`src/rtl/iccm_read_arbiter.sv`:
```
// Round-robin arbiter sharing the single ICCM AXI read port between instruction fetch (s0)
// and the data/debug load path (s1); one transaction in flight, R channel steered to the winner.
module iccm_read_arbiter #(
  parameter int ADDR_W = 32,
  parameter int DATA_W = 32,
  parameter int ID_W   = 4
) (
  input  logic              s_aclk,
  input  logic              s_areset,
  input  logic [ADDR_W-1:0] s0_axi_araddr,
  input  logic [1:0]        s0_axi_arburst,
  input  logic [ID_W-1:0]   s0_axi_arid,
  input  logic [7:0]        s0_axi_arlen,
  input  logic [2:0]        s0_axi_arsize,
  input  logic              s0_axi_arvalid,
  output logic              s0_axi_arready,
  output logic [DATA_W-1:0] s0_axi_rdata,
  output logic [ID_W-1:0]   s0_axi_rid,
  output logic [1:0]        s0_axi_rresp,
  output logic              s0_axi_rlast,
  output logic              s0_axi_rvalid,
  input  logic              s0_axi_rready,
  input  logic [ADDR_W-1:0] s1_axi_araddr,
  input  logic [1:0]        s1_axi_arburst,
  input  logic [ID_W-1:0]   s1_axi_arid,
  input  logic [7:0]        s1_axi_arlen,
  input  logic [2:0]        s1_axi_arsize,
  input  logic              s1_axi_arvalid,
  output logic              s1_axi_arready,
  output logic [DATA_W-1:0] s1_axi_rdata,
  output logic [ID_W-1:0]   s1_axi_rid,
  output logic [1:0]        s1_axi_rresp,
  output logic              s1_axi_rlast,
  output logic              s1_axi_rvalid,
  input  logic              s1_axi_rready,
  output logic [ADDR_W-1:0] m_axi_araddr,
  output logic [1:0]        m_axi_arburst,
  output logic [ID_W-1:0]   m_axi_arid,
  output logic [7:0]        m_axi_arlen,
  output logic [2:0]        m_axi_arsize,
  output logic              m_axi_arvalid,
  input  logic              m_axi_arready,
  input  logic [DATA_W-1:0] m_axi_rdata,
  input  logic [ID_W-1:0]   m_axi_rid,
  input  logic [1:0]        m_axi_rresp,
  input  logic              m_axi_rlast,
  input  logic              m_axi_rvalid,
  output logic              m_axi_rready,
  output logic              grant,
  output logic              busy,
  output logic              len_err
);

  typedef enum logic [1:0] {IDLE, ADDR, DATA} state_t;

  state_t     state, state_nxt;
  logic       last_grant;
  logic [7:0] beat_cnt;
  logic       any_req;
  logic       pick;
  logic       ar_hs;
  logic       r_hs;
  logic [7:0] sel_arlen;

  assign any_req   = s0_axi_arvalid | s1_axi_arvalid;
  // On contention the requester that did not win the previous transaction goes next.
  assign pick      = (s0_axi_arvalid & s1_axi_arvalid) ? ~last_grant : s1_axi_arvalid;
  assign sel_arlen = grant ? s1_axi_arlen : s0_axi_arlen;
  assign ar_hs     = m_axi_arvalid & m_axi_arready;
  assign r_hs      = m_axi_rvalid & m_axi_rready;
  assign busy      = (state != IDLE);

  // NOTE: sequential state uses non-blocking assignments so every register samples pre-edge values.
  always_ff @(posedge s_aclk or posedge s_areset) begin
    if (s_areset) begin
      state      <= IDLE;
      grant      <= 1'b0;
      last_grant <= 1'b1;
      beat_cnt   <= 8'd0;
    end else begin
      state <= state_nxt;
      if (state == IDLE && any_req) grant <= pick;
      if (ar_hs) beat_cnt <= sel_arlen;
      else if (r_hs && !m_axi_rlast) beat_cnt <= beat_cnt - 8'd1;
      if (r_hs && m_axi_rlast) last_grant <= grant;
    end
  end

  always_comb begin
    state_nxt = state;
    unique case (state)
      IDLE:    if (any_req) state_nxt = ADDR;
      ADDR:    if (ar_hs) state_nxt = DATA;
      DATA:    if (r_hs && m_axi_rlast) state_nxt = IDLE;
      default: state_nxt = IDLE;
    endcase
  end

  // NOTE: every output gets a default before the case so no path leaves one unassigned (no latches).
  always_comb begin
    m_axi_araddr   = '0;
    m_axi_arburst  = '0;
    m_axi_arid     = '0;
    m_axi_arlen    = '0;
    m_axi_arsize   = '0;
    m_axi_arvalid  = 1'b0;
    m_axi_rready   = 1'b0;
    s0_axi_arready = 1'b0;
    s1_axi_arready = 1'b0;
    s0_axi_rvalid  = 1'b0;
    s1_axi_rvalid  = 1'b0;
    s0_axi_rdata   = '0;
    s0_axi_rid     = '0;
    s0_axi_rresp   = '0;
    s0_axi_rlast   = 1'b0;
    s1_axi_rdata   = '0;
    s1_axi_rid     = '0;
    s1_axi_rresp   = '0;
    s1_axi_rlast   = 1'b0;
    len_err        = 1'b0;
    unique case (state)
      ADDR: begin
        m_axi_arvalid  = 1'b1;
        m_axi_araddr   = grant ? s1_axi_araddr  : s0_axi_araddr;
        m_axi_arburst  = grant ? s1_axi_arburst : s0_axi_arburst;
        m_axi_arid     = grant ? s1_axi_arid    : s0_axi_arid;
        m_axi_arlen    = sel_arlen;
        m_axi_arsize   = grant ? s1_axi_arsize  : s0_axi_arsize;
        s0_axi_arready = ~grant & m_axi_arready;
        s1_axi_arready =  grant & m_axi_arready;
      end
      DATA: begin
        m_axi_rready  = grant ? s1_axi_rready : s0_axi_rready;
        s0_axi_rvalid = ~grant & m_axi_rvalid;
        s1_axi_rvalid =  grant & m_axi_rvalid;
        s0_axi_rdata  = m_axi_rdata;
        s0_axi_rid    = m_axi_rid;
        s0_axi_rresp  = m_axi_rresp;
        s0_axi_rlast  = m_axi_rlast;
        s1_axi_rdata  = m_axi_rdata;
        s1_axi_rid    = m_axi_rid;
        s1_axi_rresp  = m_axi_rresp;
        s1_axi_rlast  = m_axi_rlast;
        len_err       = r_hs & (m_axi_rlast ? (beat_cnt != 8'd0) : (beat_cnt == 8'd0));
      end
      default: ;
    endcase
  end

endmodule

```
`config.mk`:
```
export PLATFORM = asap7
export DESIGN_NAME = iccm_read_arbiter
export DESIGN_NICKNAME = d
export VERILOG_FILES = /design/src/rtl/iccm_read_arbiter.sv
export SDC_FILE = /design/constraint.sdc
export NUM_CORES = 1
export LEC_CHECK = 0
export ABC_AREA = 1
export ABC_CLOCK_PERIOD_IN_PS = 330
export BUFFER_PORTS_ARGS = -buffer_cell BUFx2_ASAP7_75t_R
export CAP_MARGIN = 20
export CORE_UTILIZATION = 34
export CORNER = WC
export DETAILED_ROUTE_END_ITERATION = 12
export PLACE_DENSITY = 0.8
export RECOVER_POWER = 100
export SLEW_MARGIN = 30
export SYNTH_ARGS = -nofsm -noshare
export SYNTH_HDL_FRONTEND = slang
export SYNTH_SLANG_ARGS = --single-unit
```
`constraint.sdc`:
```
# times in ps, capacitances in fF
create_clock -name s_aclk -period 330 [get_ports s_aclk]
set_input_delay 66 -clock s_aclk [delete_from_list [all_inputs] [get_ports s_aclk]]
set_output_delay 66 -clock s_aclk [all_outputs]
set_load 2 [all_outputs]
```
==> impl.org, run 1 <==
** Layout
- Area Overhead vs Synth :: 87.0%
- Antenna diode instance count :: 0
- Final cell area excluding filler cells :: 61.6 µm²
- Net total in the final layout :: 754
- Fraction of final layout cells sized beyond drive strength 1 :: 81.1%

** Worst setup path
- Walking the worst path, the cells encountered are NOR2x2, BUFx6f, OA21x2, OA21x2, BUFx6f.
- The setup path with the least slack is of type flip-flop to output port.
- Critical path launch point type :: flip-flop
- Family of cells with the greatest summed delay on the critical path :: flip-flops
- On the worst path, the slowest cell contributes a delay of 126 ps.
- Critical Path Slowest Stage Cell :: DFFASRHQNx1_ASAP7_75t_R
- STA classifies the critical path endpoint as an output port.
- CP required :: 264 ps
- Buffers and inverters on the worst path :: 2
- For the worst setup path, the data arrival time is 376 ps.
- Of all nets on the critical path, the largest fanout is 8.

** Flow run
- Across the run, the number of max-cap violations was 0.

** Timing
- Max Slew Vio Count :: 0
- Clock skew on the completed layout was measured at 3.81 ps.
- Measured against its own limit, the worst slew margin works out to 47.5%.
- Final worst setup slack :: -112 ps
- Slew of the pin with the lowest slew margin :: 168 ps
- Setup repair after global routing could not meet its margin everywhere.
- Setup TNS Final :: -14197 ps
- Total setup violations reported at the end of the flow :: 146
- Subtracting the final worst setup slack from the clock period gives 442 ps.
- Maximum frequency from static timing analysis :: 2.26 GHz
- Final hold vios :: 0
- After layout, the worst path uses 134% of the clock period.

** Detailed routing
- For this run, design rule violations remaining after detail routing come to 0.
- Starting DRC count in detailed routing :: 35
- Routed via count :: 4150
- Dividing the detail-routed wire length by the instance count gives 2.08 µm.
- Number of antenna-violating nets in the routed design :: 0
- Before antenna repair, the detailed router went through 3 iterations.
- In the routed layout, each cell is associated on average with a via count of 6.11.
- The final layout contains routed wiring with a total length of 1410 µm.

** Place
- Placed wire-length estimate after detailed placement :: 1210 µm
- Last weighted congestion value of the routability-driven placer :: 0.629
- Placed cell areas :: 56.5 µm²
- PortBufs :: 280

** GRT
- Grt M2 use :: 21.9%
- Vias in the first global route :: 4188
- In the global route stage, overall resource usage came out at 11.5%.
- M3 GRT Util :: 23.5%
- Top Usage Layer GRT :: M3
- Global routing finished with a remaining overflow of 0.
- Entering global routing, the biggest net connects 39 pins.
- The first global-routing pass estimated 2080 µm of wire.
- Global routing consumed, on the M4 layer, 5.96% of the routing resources.

** Synth
- Synthesis produced a netlist whose cell count is 319.
- Simple-gate portion of the synthesized area :: 29.6%
- The synthesized netlist devotes 0% of its cell area to adder and majority cells.
- Seq/Total Area, Yosys :: 13.8%
- For this run, the number of Yosys warnings is 1.
- Post-synthesis share of cell area spent on xor and xnor gates :: 0%
- Averaged over all synthesized cells, the footprint is 0.103 µm².
- The mapped netlist covers 33.0 µm².
- Area fraction in compound gates after synthesis :: 38.5%
- After synthesis, the largest family of logic cells by area is compound AO/OA/AOI/OAI gates.
- After synthesis, the netlist uses 24 different library cells.
- Flip-flop and latch count after synthesis :: 12

** CTS
- The number of clock buffers added by TritonCTS is 3.
- The clock passes through at most 2 buffers.
- CTS built an H-tree with a depth of 1.
- Number of buffers inserted by hold repair at cts :: 0
- The later pin in the worst-skew pair is clocked with a latency of 61 ps.
- Clock tree synthesis selected as its root buffer the cell BUFx2_ASAP7_75t_R.
- Clock-pin slew of the registers on the worst-case setup and hold paths :: 34 ps
- CTS tree :: done
- Number of sinks on the clock net :: 12

** Status
- The final reports fail on setup timing.
- Outcome :: finished with violations

** Die
- From bottom edge to top edge, the die measures 11.8 µm.
- In this run the core area contains 36 standard-cell rows.
- Core outline area :: 95.0 µm²
- Die Span X :: 11.8 µm
- Die area :: 140 µm²
- Top-level I/O count :: 281
- The initial utilization of the core area, before any placement, comes to 34.7%.

** Pwr
- Logic pwr share :: 90.9%
- Of the total power, the share spent switching nets is 44.3%.
- Fraction of power consumed by sequential logic :: 7.1%
- Internal portion of total power :: 0.516 mW
- Power spread over the standard cell area amounts to 15100 mW/mm².
- In this run, the clock network consumes 2.0% of the power.
- For this design the static power due to leakage is 1020 nW.
- Switching Power :: 0.411 mW
- Worst voltage drop across the vdd grid :: 0.00459 V

** Min path
- The worst hold path belongs to the class input pin to flip-flop.
-- routing by layer --
metal	wire length (µm)	vias up
M5	109	0
M7	0	-
M4	241	144
M6	0	0
M1	-	1606
M3	646	364
M2	416	2036
-- per-stage QoR --
stage / hold WS [ps] / power (mW) / utilization, % / std cells / setup WS (ps)
final: 29.7 / 0.928 / 64.9 / 679 / -112
after global placement: 82.9 / 0.797 / 59.5 / 669 / -43.1
after global routing: 32.5 / 0.962 / 64.9 / 679 / -123
after CTS: 28.9 / 0.909 / 63.4 / 677 / -113
after floorplan: 69.3 / 0.599 / - / 330 / -55.5
after detailed placement: 84.6 / 0.804 / 59.5 / 669 / -49.6
-- kinds of logic after synthesis --
logic type	after synthesis
simple gates	103
compound gates	121
other cells	1
flops	12
buf+inv	82
-- flip-flops by register name, indices dropped and copies added, names as in the netlist --
register	count
beat_cnt	8
state	2
grant	1
last_grant	1
-- synthesized netlist by cell type, drive strengths merged --
master     count  area share, %
AND2          18            4.8
AND3          41             11
AO21           7            1.9
AOI21          7            2.5
BUF           65             15
DFFASRHQN     12             14
INV           17            3.0
NAND2         24            7.1
NAND3          6            2.9
NOR2          13            3.6
OA21          85             26
OA211          1           0.35
OAI21         20            7.1
OAI22          1           0.44
OR2            1           0.27
TIEHI          1           0.13
-- layout make-up --
cell class,count,area (µm²)
tap,72,2.10
inverter,17,1.04
fill,506,33.4
timing repair buffer,338,29.2
tie,12,0.525
multi-input combinational,225,24.0
clock buffer,3,0.219
sequential,12,4.55
-- what timing repair did --
| item | CTS | global route |
|---|---|---|
| setup buffers | 1 | 3 |
| pin swaps | 2 | 8 |
| setup endpoints to repair | 146 | 146 |
| gates resized for setup | 92 | 52 |
| cloned | 4 | 0 |
-- power by group through the flow --
| stage | Combinational (mW) | Clock (mW) | Sequential [mW] |
|---|---|---|---|
| global route | 0.876 | 0.0194 | 0.0673 |
| CTS | 0.824 | 0.0184 | 0.0664 |
| finish | 0.843 | 0.0185 | 0.0663 |
| global placement | 0.731 | 0 | 0.0659 |
| detailed placement | 0.737 | 0 | 0.0663 |
| floorplan | 0.529 | 0 | 0.0700 |
-- path summary, 6_finish.rpt --
kind,slack [ps],cells past startpoint,endpoint,startpoint
worst max-delay path,-112,5,m_axi_araddr[9],state[0]
worst min-delay path,30,3,grant,s1_axi_arvalid
worst max register to register,-73,8,beat_cnt[7],state[0]
worst min register to register,82,1,last_grant,last_grant
max in group asynchronous,210,2,last_grant,s_areset
min in group asynchronous,39,2,state[1],s_areset
-- worst register-to-register path, delay by kind of cell, from the launching register on --
kind / cells / stage delay, ps
buffers and inverters: 3 / 139
AOI/OAI and AO/OA: 3 / 66
and+or+nand+nor: 2 / 46
DFF: 1 / 126
-- layout by cell type, fill, tap and decap left out, drive strengths merged --
| cell type | netlist | final |
|---|---|---|
| AND2 | 18 | 18 |
| AND3 | 41 | 41 |
| AO21 | 7 | 7 |
| AOI21 | 7 | 7 |
| BUF | 65 | 341 |
| DFFASRHQN | 12 | 12 |
| INV | 17 | 17 |
| NAND2 | 24 | 24 |
| NAND3 | 6 | 6 |
| NOR2 | 13 | 14 |
| OA21 | 85 | 85 |
| OA211 | 1 | 1 |
| OAI21 | 20 | 20 |
| OAI22 | 1 | 1 |
| OR2 | 1 | 1 |
| TIEHI | 1 | 12 |
Power figures use the tool's default switching activity.
==> inputs of run 2 (changes only) <==
CORE_ASPECT_RATIO = 0.75   (was default)
==> run 2 against run 1 <==
Net effect: combinational power rose by 2.4%; largest power group unchanged; sequential cell count unchanged; critical path type unchanged; utilization fell by 0.063 points; register-to-register slack improved by 8 ps; worst setup slack gained 4.2 ps; the flow still finishes with violations (setup timing).
==> impl.org, run 2 (same netlist as run 1, synthesis figures left out) <==
** Die
- Core outline area :: 94.9 µm² (about the same)
- The chip width is 13.4 µm (+13%).
- Die area :: 141 µm² (+0.29%)
- The vertical die dimension was 10.5 µm (-11%).
- The initial cell density of the core was 34.7% (about the same).
- The total number of placement rows came to 31 (-14%).
- The top-level port count is 281 (unchanged).

** Layout
- The largest registers in the layout are beat_cnt (8), state (2).
- The total number of nets in the final design is 749 (-0.66%).
- The end-of-flow core utilization came to 64.8% (about the same).
- Antenna diode instance count :: 0 (unchanged)
- The multi-input logic area is 23.3 µm² (-3.0%).
- The share of cells above drive strength 1 was 80.6% (-0.49 points).
- Area Overhead vs Synth :: 86.6%
- The number of flip-flops under the largest register name was 8 (unchanged).
- Final cell area excluding filler cells :: 61.5 µm² (-0.19%)
- In the layout the commonest cells are BUFx2_ASAP7_75t_R (217), OA21x2_ASAP7_75t_R (85), BUFx3_ASAP7_75t_R (60).
- The library cell used most frequently in the layout, excluding fill and tap cells, is BUFx2_ASAP7_75t_R.
- Largest Register :: beat_cnt
- The filler cell count came to 482 (-4.7%).
- Register area :: 4.55 µm² (unchanged)

** Worst setup path
- The most critical setup path has its startpoint at state[1].
- Worst-case reg-to-reg path depth :: 8 (unchanged)
- Worst R2R Setup Slack :: -65 ps (+8 ps)
- The critical path ends at m_axi_araddr[27].
- Data arrival, critical path :: 371 ps (-4 ps)
- The maximum fanout encountered on the critical timing path is 20 (+12).
- STA classifies the critical path startpoint as a flip-flop.
- CP required :: 264 ps (about the same)
- The endpoint identified for the worst register-to-register timing path is beat_cnt[1].
- In this run the critical register-to-register path is launched from state[1].
- Crit. End Element :: output port
- Critical path start-end classification :: flip-flop to output port

** CTS
- Maximum level of the CTS H-tree :: 1 (unchanged)
- The total clock buffers created by CTS was 3 (unchanged).
- The clock latency on the worst-skew pair was 69 ps (+8 ps).
- CTS tree :: done
- Number of buffers inserted by hold repair at cts :: 0 (unchanged)
- The clock sink count came to 12 (unchanged).
- Number of buffers on the longest clock path :: 2 (unchanged)
- Clock Root Buffer :: BUFx4_ASAP7_75t_R
- Clock-pin slew of the registers on the worst-case setup and hold paths :: 23 ps (-11 ps)

** Detailed routing
- The sum of routed wire segments on M2 came to 460 µm (+11%).
- The overall routed net length is 1430 µm (+1.1%).
- In this run the top signal layer used is M5.
- M4 WL post-DR :: 210 µm (-13%)
- Average via count per standard cell :: 6.60 (+8.0%)
- M3 wire len :: 647 µm (+0.15%)
- Number of antenna-violating nets in the routed design :: 0 (unchanged)
- The number of DRC markers after the initial detailed-route iteration was 124 (+250%).
- The via count was 4384 (+5.6%).
- Routed len/inst :: 2.15 µm (+3.3%)
- The residual DRC count is 0 (unchanged).
- Number of optimization iterations in the first detailed-route pass :: 2 (-1)

** Place
- The pre-CTS setup slack came to -68.0 ps (-18.4 ps).
- PortBufs :: 280 (unchanged)
- Placed wire-length estimate after detailed placement :: 1170 µm (-3.0%)
- Last weighted congestion value of the routability-driven placer :: 0.622 (-1.2%)
- The total placed instance area came to 55.9 µm² (-1.1%).

** Timing
- The worst slew slack as a fraction of its limit was 44.8% (-2.6 points).
- Total setup violations reported at the end of the flow :: 145 (-0.68%)
- Final worst setup slack :: -107 ps (+4.15 ps)
- Final period util :: 133% (-1.3 points)
- Max Slew Vio Count :: 0 (unchanged)
- The clock skew after layout is 3.45 ps (-0.355 ps).
- Setup repair after global routing missed its margin :: yes
- The count of final hold-check violations came to 0 (unchanged).
- Final min period :: 437 ps (-4.15 ps)
- The worst hold slack was 27.9 ps (-1.87 ps).
- The highest attainable clock frequency is 2.29 GHz (+0.95%).
- Slew of the pin with the lowest slew margin :: 177 ps (+8.43 ps)

** Min path
- Min-Delay Path Class :: input pin to flip-flop

** Flow run
- The max-capacitance violation count was 0 (unchanged).

** GRT
- Vias in the first global route :: 4190 (+0.048%)
- First-pass GRT wire length :: 2120 µm (+1.6%)
- Grt ovf :: 0 (unchanged)
- The overall fraction of global-route tracks in use is 11.7% (+0.16 points).
- The maximum number of pins on one net before global-route repair came to 39 (unchanged).

** Pwr
- Static power due to leakage :: 1050 nW (+3.1%)
- The share of total power in sequential cells is 6.7% (-0.4 points).
- The maximum vdd drop was 0.00350 V (-24%).
- The internal portion of total power is 0.537 mW (+4.2%).
- Switching fraction of total power :: 43.4% (-0.94 points)
- Logic pwr share :: 90.8% (about the same)
- The switching power total is 0.413 mW (+0.31%).
- Clock network fraction of total power :: 2.5% (+0.5 points)
- Power per cell area :: 15500 mW/mm² (+2.7%)

** Status
- Failing checks :: setup timing
- The flow ran to the end, but the final reports show violations.
==> run 2: cell count changes in the layout (fill, tap and decap cells not counted), moves of 3 or more <==
cell	previous run	this run
BUFx2_ASAP7_75t_R	236	217
AND2x2_ASAP7_75t_R	12	17
AND2x4_ASAP7_75t_R	6	1
BUFx3_ASAP7_75t_R	55	60
BUFx6f_ASAP7_75t_R	45	50
BUFx12f_ASAP7_75t_R	2	5
NAND3x1_ASAP7_75t_R	3	6
NAND3x2_ASAP7_75t_R	3	0
==> run 2: power by group through the flow <==
stage | registers, mW | logic, mW | clock network (mW)
after floorplan | 0.0700 | 0.529 | 0
after global placement | 0.0644 | 0.727 | 0
after detailed placement | 0.0650 | 0.734 | 0
after CTS | 0.0643 | 0.838 | 0.0236
after global routing | 0.0653 | 0.896 | 0.0250
final | 0.0640 | 0.863 | 0.0235
==> run 2: what timing repair did <==
item	CTS	global route
hold endpoints to repair	0	0
pin swaps	1	6
setup endpoints to repair	146	147
gates cloned	1	1
setup buffers	2	0
resized for setup	105	59
==> run 2: routing by layer <==
layer  global-route usage, %  vias to the layer above
M7                         0                        -
M6                         0                        0
M5                      4.73                        0
M4                      5.63                      156
M3                      22.7                      451
M2                      24.0                     2179
M1                         -                     1598
==> run 2: how the worst min path moves through the flow <==
| stage | to | slack (ps) | cells after the start | startpoint |
|---|---|---|---|---|
| 6_report | grant | 28 | 3 | s1_axi_arvalid |
| 5_1_grt | grant | 28 | 3 | s1_axi_arvalid |
| 4_1_cts | grant | 25 | 3 | s1_axi_arvalid |
| 3_5_place_dp | beat_cnt[7] | 85 | 1 | beat_cnt[7] |
| 3_3_place_gp | beat_cnt[7] | 81 | 1 | beat_cnt[7] |
| 2_1_floorplan | grant | 69 | 2 | s1_axi_arvalid |
==> run 2: final cells by class <==
class | instances | share of cell area, %
Tie cell | 12 | 0.853
Timing Repair Buffer | 334 | 48.8
Multi-Input combinational cell | 224 | 37.8
Inverter | 17 | 1.73
Tap cell | 62 | 2.94
Sequential cell | 12 | 7.40
Clock buffer | 3 | 0.498
==> run 2: critical path, stage by stage (launching register included) <==
cell and delay [ps]:
DFFASRHQNx1_ASAP7_75t_R 98, INVx3_ASAP7_75t_R 22, NOR2x2_ASAP7_75t_R 34, BUFx12f_ASAP7_75t_R 40, OA21x2_ASAP7_75t_R 36, OA21x2_ASAP7_75t_R 37
BUFx6f_ASAP7_75t_R 27
==> run 2: per-stage QoR <==
step | instances | total power [mW] | setup TNS (ps)
2_1_floorplan | 330 | 0.599 | -2848
3_3_place_gp | 657 | 0.791 | -3828
3_5_place_dp | 657 | 0.799 | -4285
4_1_cts | 663 | 0.926 | -13450
5_1_grt | 664 | 0.986 | -14021
6_report | 664 | 0.951 | -12359
==> inputs of run 3 (changes only) <==
BUFFER_PORTS_ARGS = default   (was -buffer_cell BUFx2_ASAP7_75t_R)
CORE_UTILIZATION = 58   (was 34)
DONT_BUFFER_PORTS = 1   (was default)
PLACE_DENSITY = 0.79   (was 0.8)
==> run 3 against run 2 <==
Net effect: the flow still finishes with violations (setup timing); maximum frequency grew 4.3%; critical path type unchanged; critical path depth grew 1; first-iteration DRC count shrank 57%; combinational power shrank 19%; total power shrank 17%; die area shrank 35%; via count shrank 30%; critical endpoint is now len_err; sequential cell count is the same; non-clock buffer count shrank 275.
==> impl.org, run 3 (same netlist as run 1, synthesis figures left out) <==
** Status
- Outcome :: finished with violations
- Failing checks :: setup timing

** GRT
- GRT Resource Usage Total :: 15.5% (+3.8 points)
- The global-route wire length before repair was 1700 µm (-20%).
- Maximum number of pins on one net before global-route repair :: 41 (+5.1%)
- Grt ovf :: 0 (unchanged)
- The via count of the first global-routing pass is 2922 (-30%).

** CTS
- Number of buffers on the longest clock path :: 2 (unchanged)
- The tree is rooted in a BUFx2_ASAP7_75t_R.
- Number of sinks on the clock net :: 12 (unchanged)
- TritonCTS built the clock tree.
- Maximum level of the CTS H-tree :: 1 (unchanged)
- Clock-pin slew of the registers on the worst-case setup and hold paths :: 33 ps (+10 ps)
- The total clock buffers created by CTS came to 3 (unchanged).
- Clk Latency, worst-skew pair :: 60 ps (-10 ps)

** Worst setup path
- The logic depth of the worst setup path including buffers is 7 (+1).
- The cell count of the worst reg-to-reg path was 9 (+1).
- Data arrival, critical path :: 353 ps (-18 ps)
- Worst R2R Setup Slack :: -81 ps (-17 ps)
- In this run the critical register-to-register path is captured at beat_cnt[3].
- Crit path launch :: grant
- The buffers plus inverters on the worst setup path was 3 (unchanged).
- The setup path with the least slack is of type flip-flop to output port.
- The most critical setup path has its endpoint at len_err.
- Traced cell by cell, the critical path runs through BUFx6f, INVx11, NAND2x2, AOI21x1, NAND2x2, BUFx3, AOI21x1.
- The maximum fanout encountered on the critical timing path was 7 (-65%).
- The required time at the worst-slack endpoint is 264 ps (about the same).
- Family of cells with the greatest summed delay on the critical path :: flip-flops
- The maximum single-stage delay on the critical path was 106 ps (+9 ps).
- Crit. End Element :: output port
- The startpoint identified for the worst register-to-register timing path is grant.
- The slowest stage of the critical path belongs to the cell DFFASRHQNx1_ASAP7_75t_R.
- Critical path launch point type :: flip-flop

** Detailed routing
- The residual antenna-violating net count after detailed routing is 0 (unchanged).
- The number of DRC markers after the initial detailed-route iteration was 53 (-57%).
- Routed len/inst :: 3.31 µm (+54%)
- The detail-routed via count per cell was 8.19 (+24%).
- The number of search-and-repair iterations in the first detailed-routing pass is 4 (+2).
- The overall routed net length was 1230 µm (-14%).
- The sum of routed wire segments on M2 was 294 µm (-36%).
- DRC violations left :: 0 (unchanged)
- M4 WL post-DR :: 267 µm (+27%)
- Routed via count :: 3056 (-30%)
- The length of routed M3 wiring was 510 µm (-21%).

** Die
- Die Span X :: 10.7 µm (-20%)
- The top-level port count is 281 (unchanged).
- Die extent in y :: 8.53 µm (-19%)
- The full die area was 91.3 µm² (-35%).
- The core outline area came to 53.7 µm² (-43%).
- The total number of placement rows was 23 (-26%).
- Starting utilization of the core area :: 61.4% (+27 points)

** Place
- Worst slack at placement :: -49.4 ps (+18.6 ps)
- The placer congestion estimate is 0.599 (-3.7%).
- PortBufs :: 0 (-100%)
- The total placed instance area is 33.8 µm² (-40%).
- Cell count after placement :: 348 (-47%)
- Placed wire-length estimate after detailed placement :: 960 µm (-18%)

** Layout
- The number of flip-flops under the largest register name was 8 (unchanged).
- The total inserted antenna cells is 0 (unchanged).
- Fraction of final layout cells sized beyond drive strength 1 :: 68.2% (-12 points)
- The largest registers in the layout are beat_cnt (8), state (2).
- Utilization of the core after routing :: 79.2% (+14 points)
- Top library cells by usage in the layout, fill and taps aside :: OA21x2_ASAP7_75t_R (85), AND3x4_ASAP7_75t_R (38), BUFx2_ASAP7_75t_R (27)
- Area Overhead vs Synth :: 28.9%
- The library cell used most frequently in the layout, excluding fill and tap cells, is OA21x2_ASAP7_75t_R.
- Largest Register :: beat_cnt
- The total number of nets in the final design is 474 (-37%).
- Non-filler cells in the finished layout :: 373 (-44%)
- Final cell area excluding filler cells :: 42.5 µm² (-31%)

** Timing
- The max-slew violation count came to 0 (unchanged).
- The highest attainable clock frequency came to 2.38 GHz (+4.3%).
- Total setup violations reported at the end of the flow :: 147 (+1.4%)
- Final worst setup slack :: -89.3 ps (+18.0 ps)
- The post-route minimum period is 419 ps (-18.0 ps).
- The fraction of the cycle the final worst path needs came to 127% (-5.5 points).
- Setup repair after global routing could not meet its margin everywhere.
- The post-route setup TNS came to -10343 ps (+2016 ps).
- Clock skew :: 2.60 ps (-0.849 ps)
- Slew of the pin with the lowest slew margin :: 106 ps (-70.7 ps)
- Max-slew headroom at the worst pin :: 66.9% (+22 points)
- The worst hold slack is 2.05 ps (-25.8 ps).
- The count of final hold-check violations is 0 (unchanged).

** Min path
- The path class of the tightest hold or removal check is input pin to flip-flop.

** Flow run
- Max-cap violation count :: 0 (unchanged)

** Pwr
- Static power due to leakage :: 612 nW (-42%)
- Worst voltage drop across the vdd grid :: 0.00995 V (+180%)
- Power per cell area :: 18500 mW/mm² (+20%)
- The total power draw was 0.786 mW (-17%).
run 3: cell types whose count changed in the layout (fill, tap and decap cells not counted), moves of 3 or more:
cell                 delta
BUFx6f_ASAP7_75t_R     -38
BUFx4f_ASAP7_75t_R      +3
AND3x4_ASAP7_75t_R     +37
AND3x2_ASAP7_75t_R     -26
BUFx3_ASAP7_75t_R      -51
AND3x1_ASAP7_75t_R     -11
AND2x4_ASAP7_75t_R      +6
BUFx4_ASAP7_75t_R       -3
AND2x2_ASAP7_75t_R      -6
BUFx2_ASAP7_75t_R     -190
BUFx12f_ASAP7_75t_R     +3
run 3: report_power, final:
part	leakage, nW	total, mW	internal (mW)	switching, mW
clock network	2.83	0.0182	0.00730	0.0109
registers	26.6	0.0671	0.0535	0.0136
logic	582	0.700	0.338	0.362
run 3: per-layer routing:
metal / track usage, % / vias to the layer above / part of all wire [%]
M5: 11.6 / 0 / 13
M2: 24.2 / 1426 / 24
M3: 27.8 / 409 / 41
M7: 0 / - / 0
M6: 0 / 0 / 0
M1: - / 1048 / -
M4: 13.9 / 173 / 22
run 3: worst reg2reg max path, stage by stage (launching register included):
cell                     delay, ps
DFFASRHQNx1_ASAP7_75t_R        106
BUFx6f_ASAP7_75t_R              49
INVx11_ASAP7_75t_R              19
NAND2x2_ASAP7_75t_R             14
AOI21x1_ASAP7_75t_R             30
NAND2x2_ASAP7_75t_R             20
BUFx3_ASAP7_75t_R               33
OAI21x1_ASAP7_75t_R             56
INVx4_ASAP7_75t_R               33
OAI21x1_ASAP7_75t_R             23
run 3: layout make-up:
class                      count  area (µm²)
timing repair buffer          59        7.17
multi-input combinational    224        27.7
tap                           46        1.34
sequential                    12        4.55
tie                           12       0.525
inverter                      17        1.01
fill                         211        11.2
clock buffer                   3       0.219
run 3: timing repair:
action,in CTS,in global routing
gates cloned,6,0
setup buffers,14,3
hold endpoints to repair,4,0
hold buffers,1,0
gates resized for setup,101,15
pin swaps,12,6
setup endpoints to repair,146,147
run 3: worst min-delay path by stage:
stage | startpoint | endpoint | slack, ps | cells after the start
floorplan | s1_axi_arvalid | grant | 69 | 2
finish | s1_axi_arvalid | grant | 2 | 2
global placement | s_areset | beat_cnt[7] | 66 | 1
global route | s1_axi_arvalid | grant | 0.07 | 2
CTS | s1_axi_arvalid | grant | 2 | 2
detailed placement | s_areset | beat_cnt[7] | 66 | 1
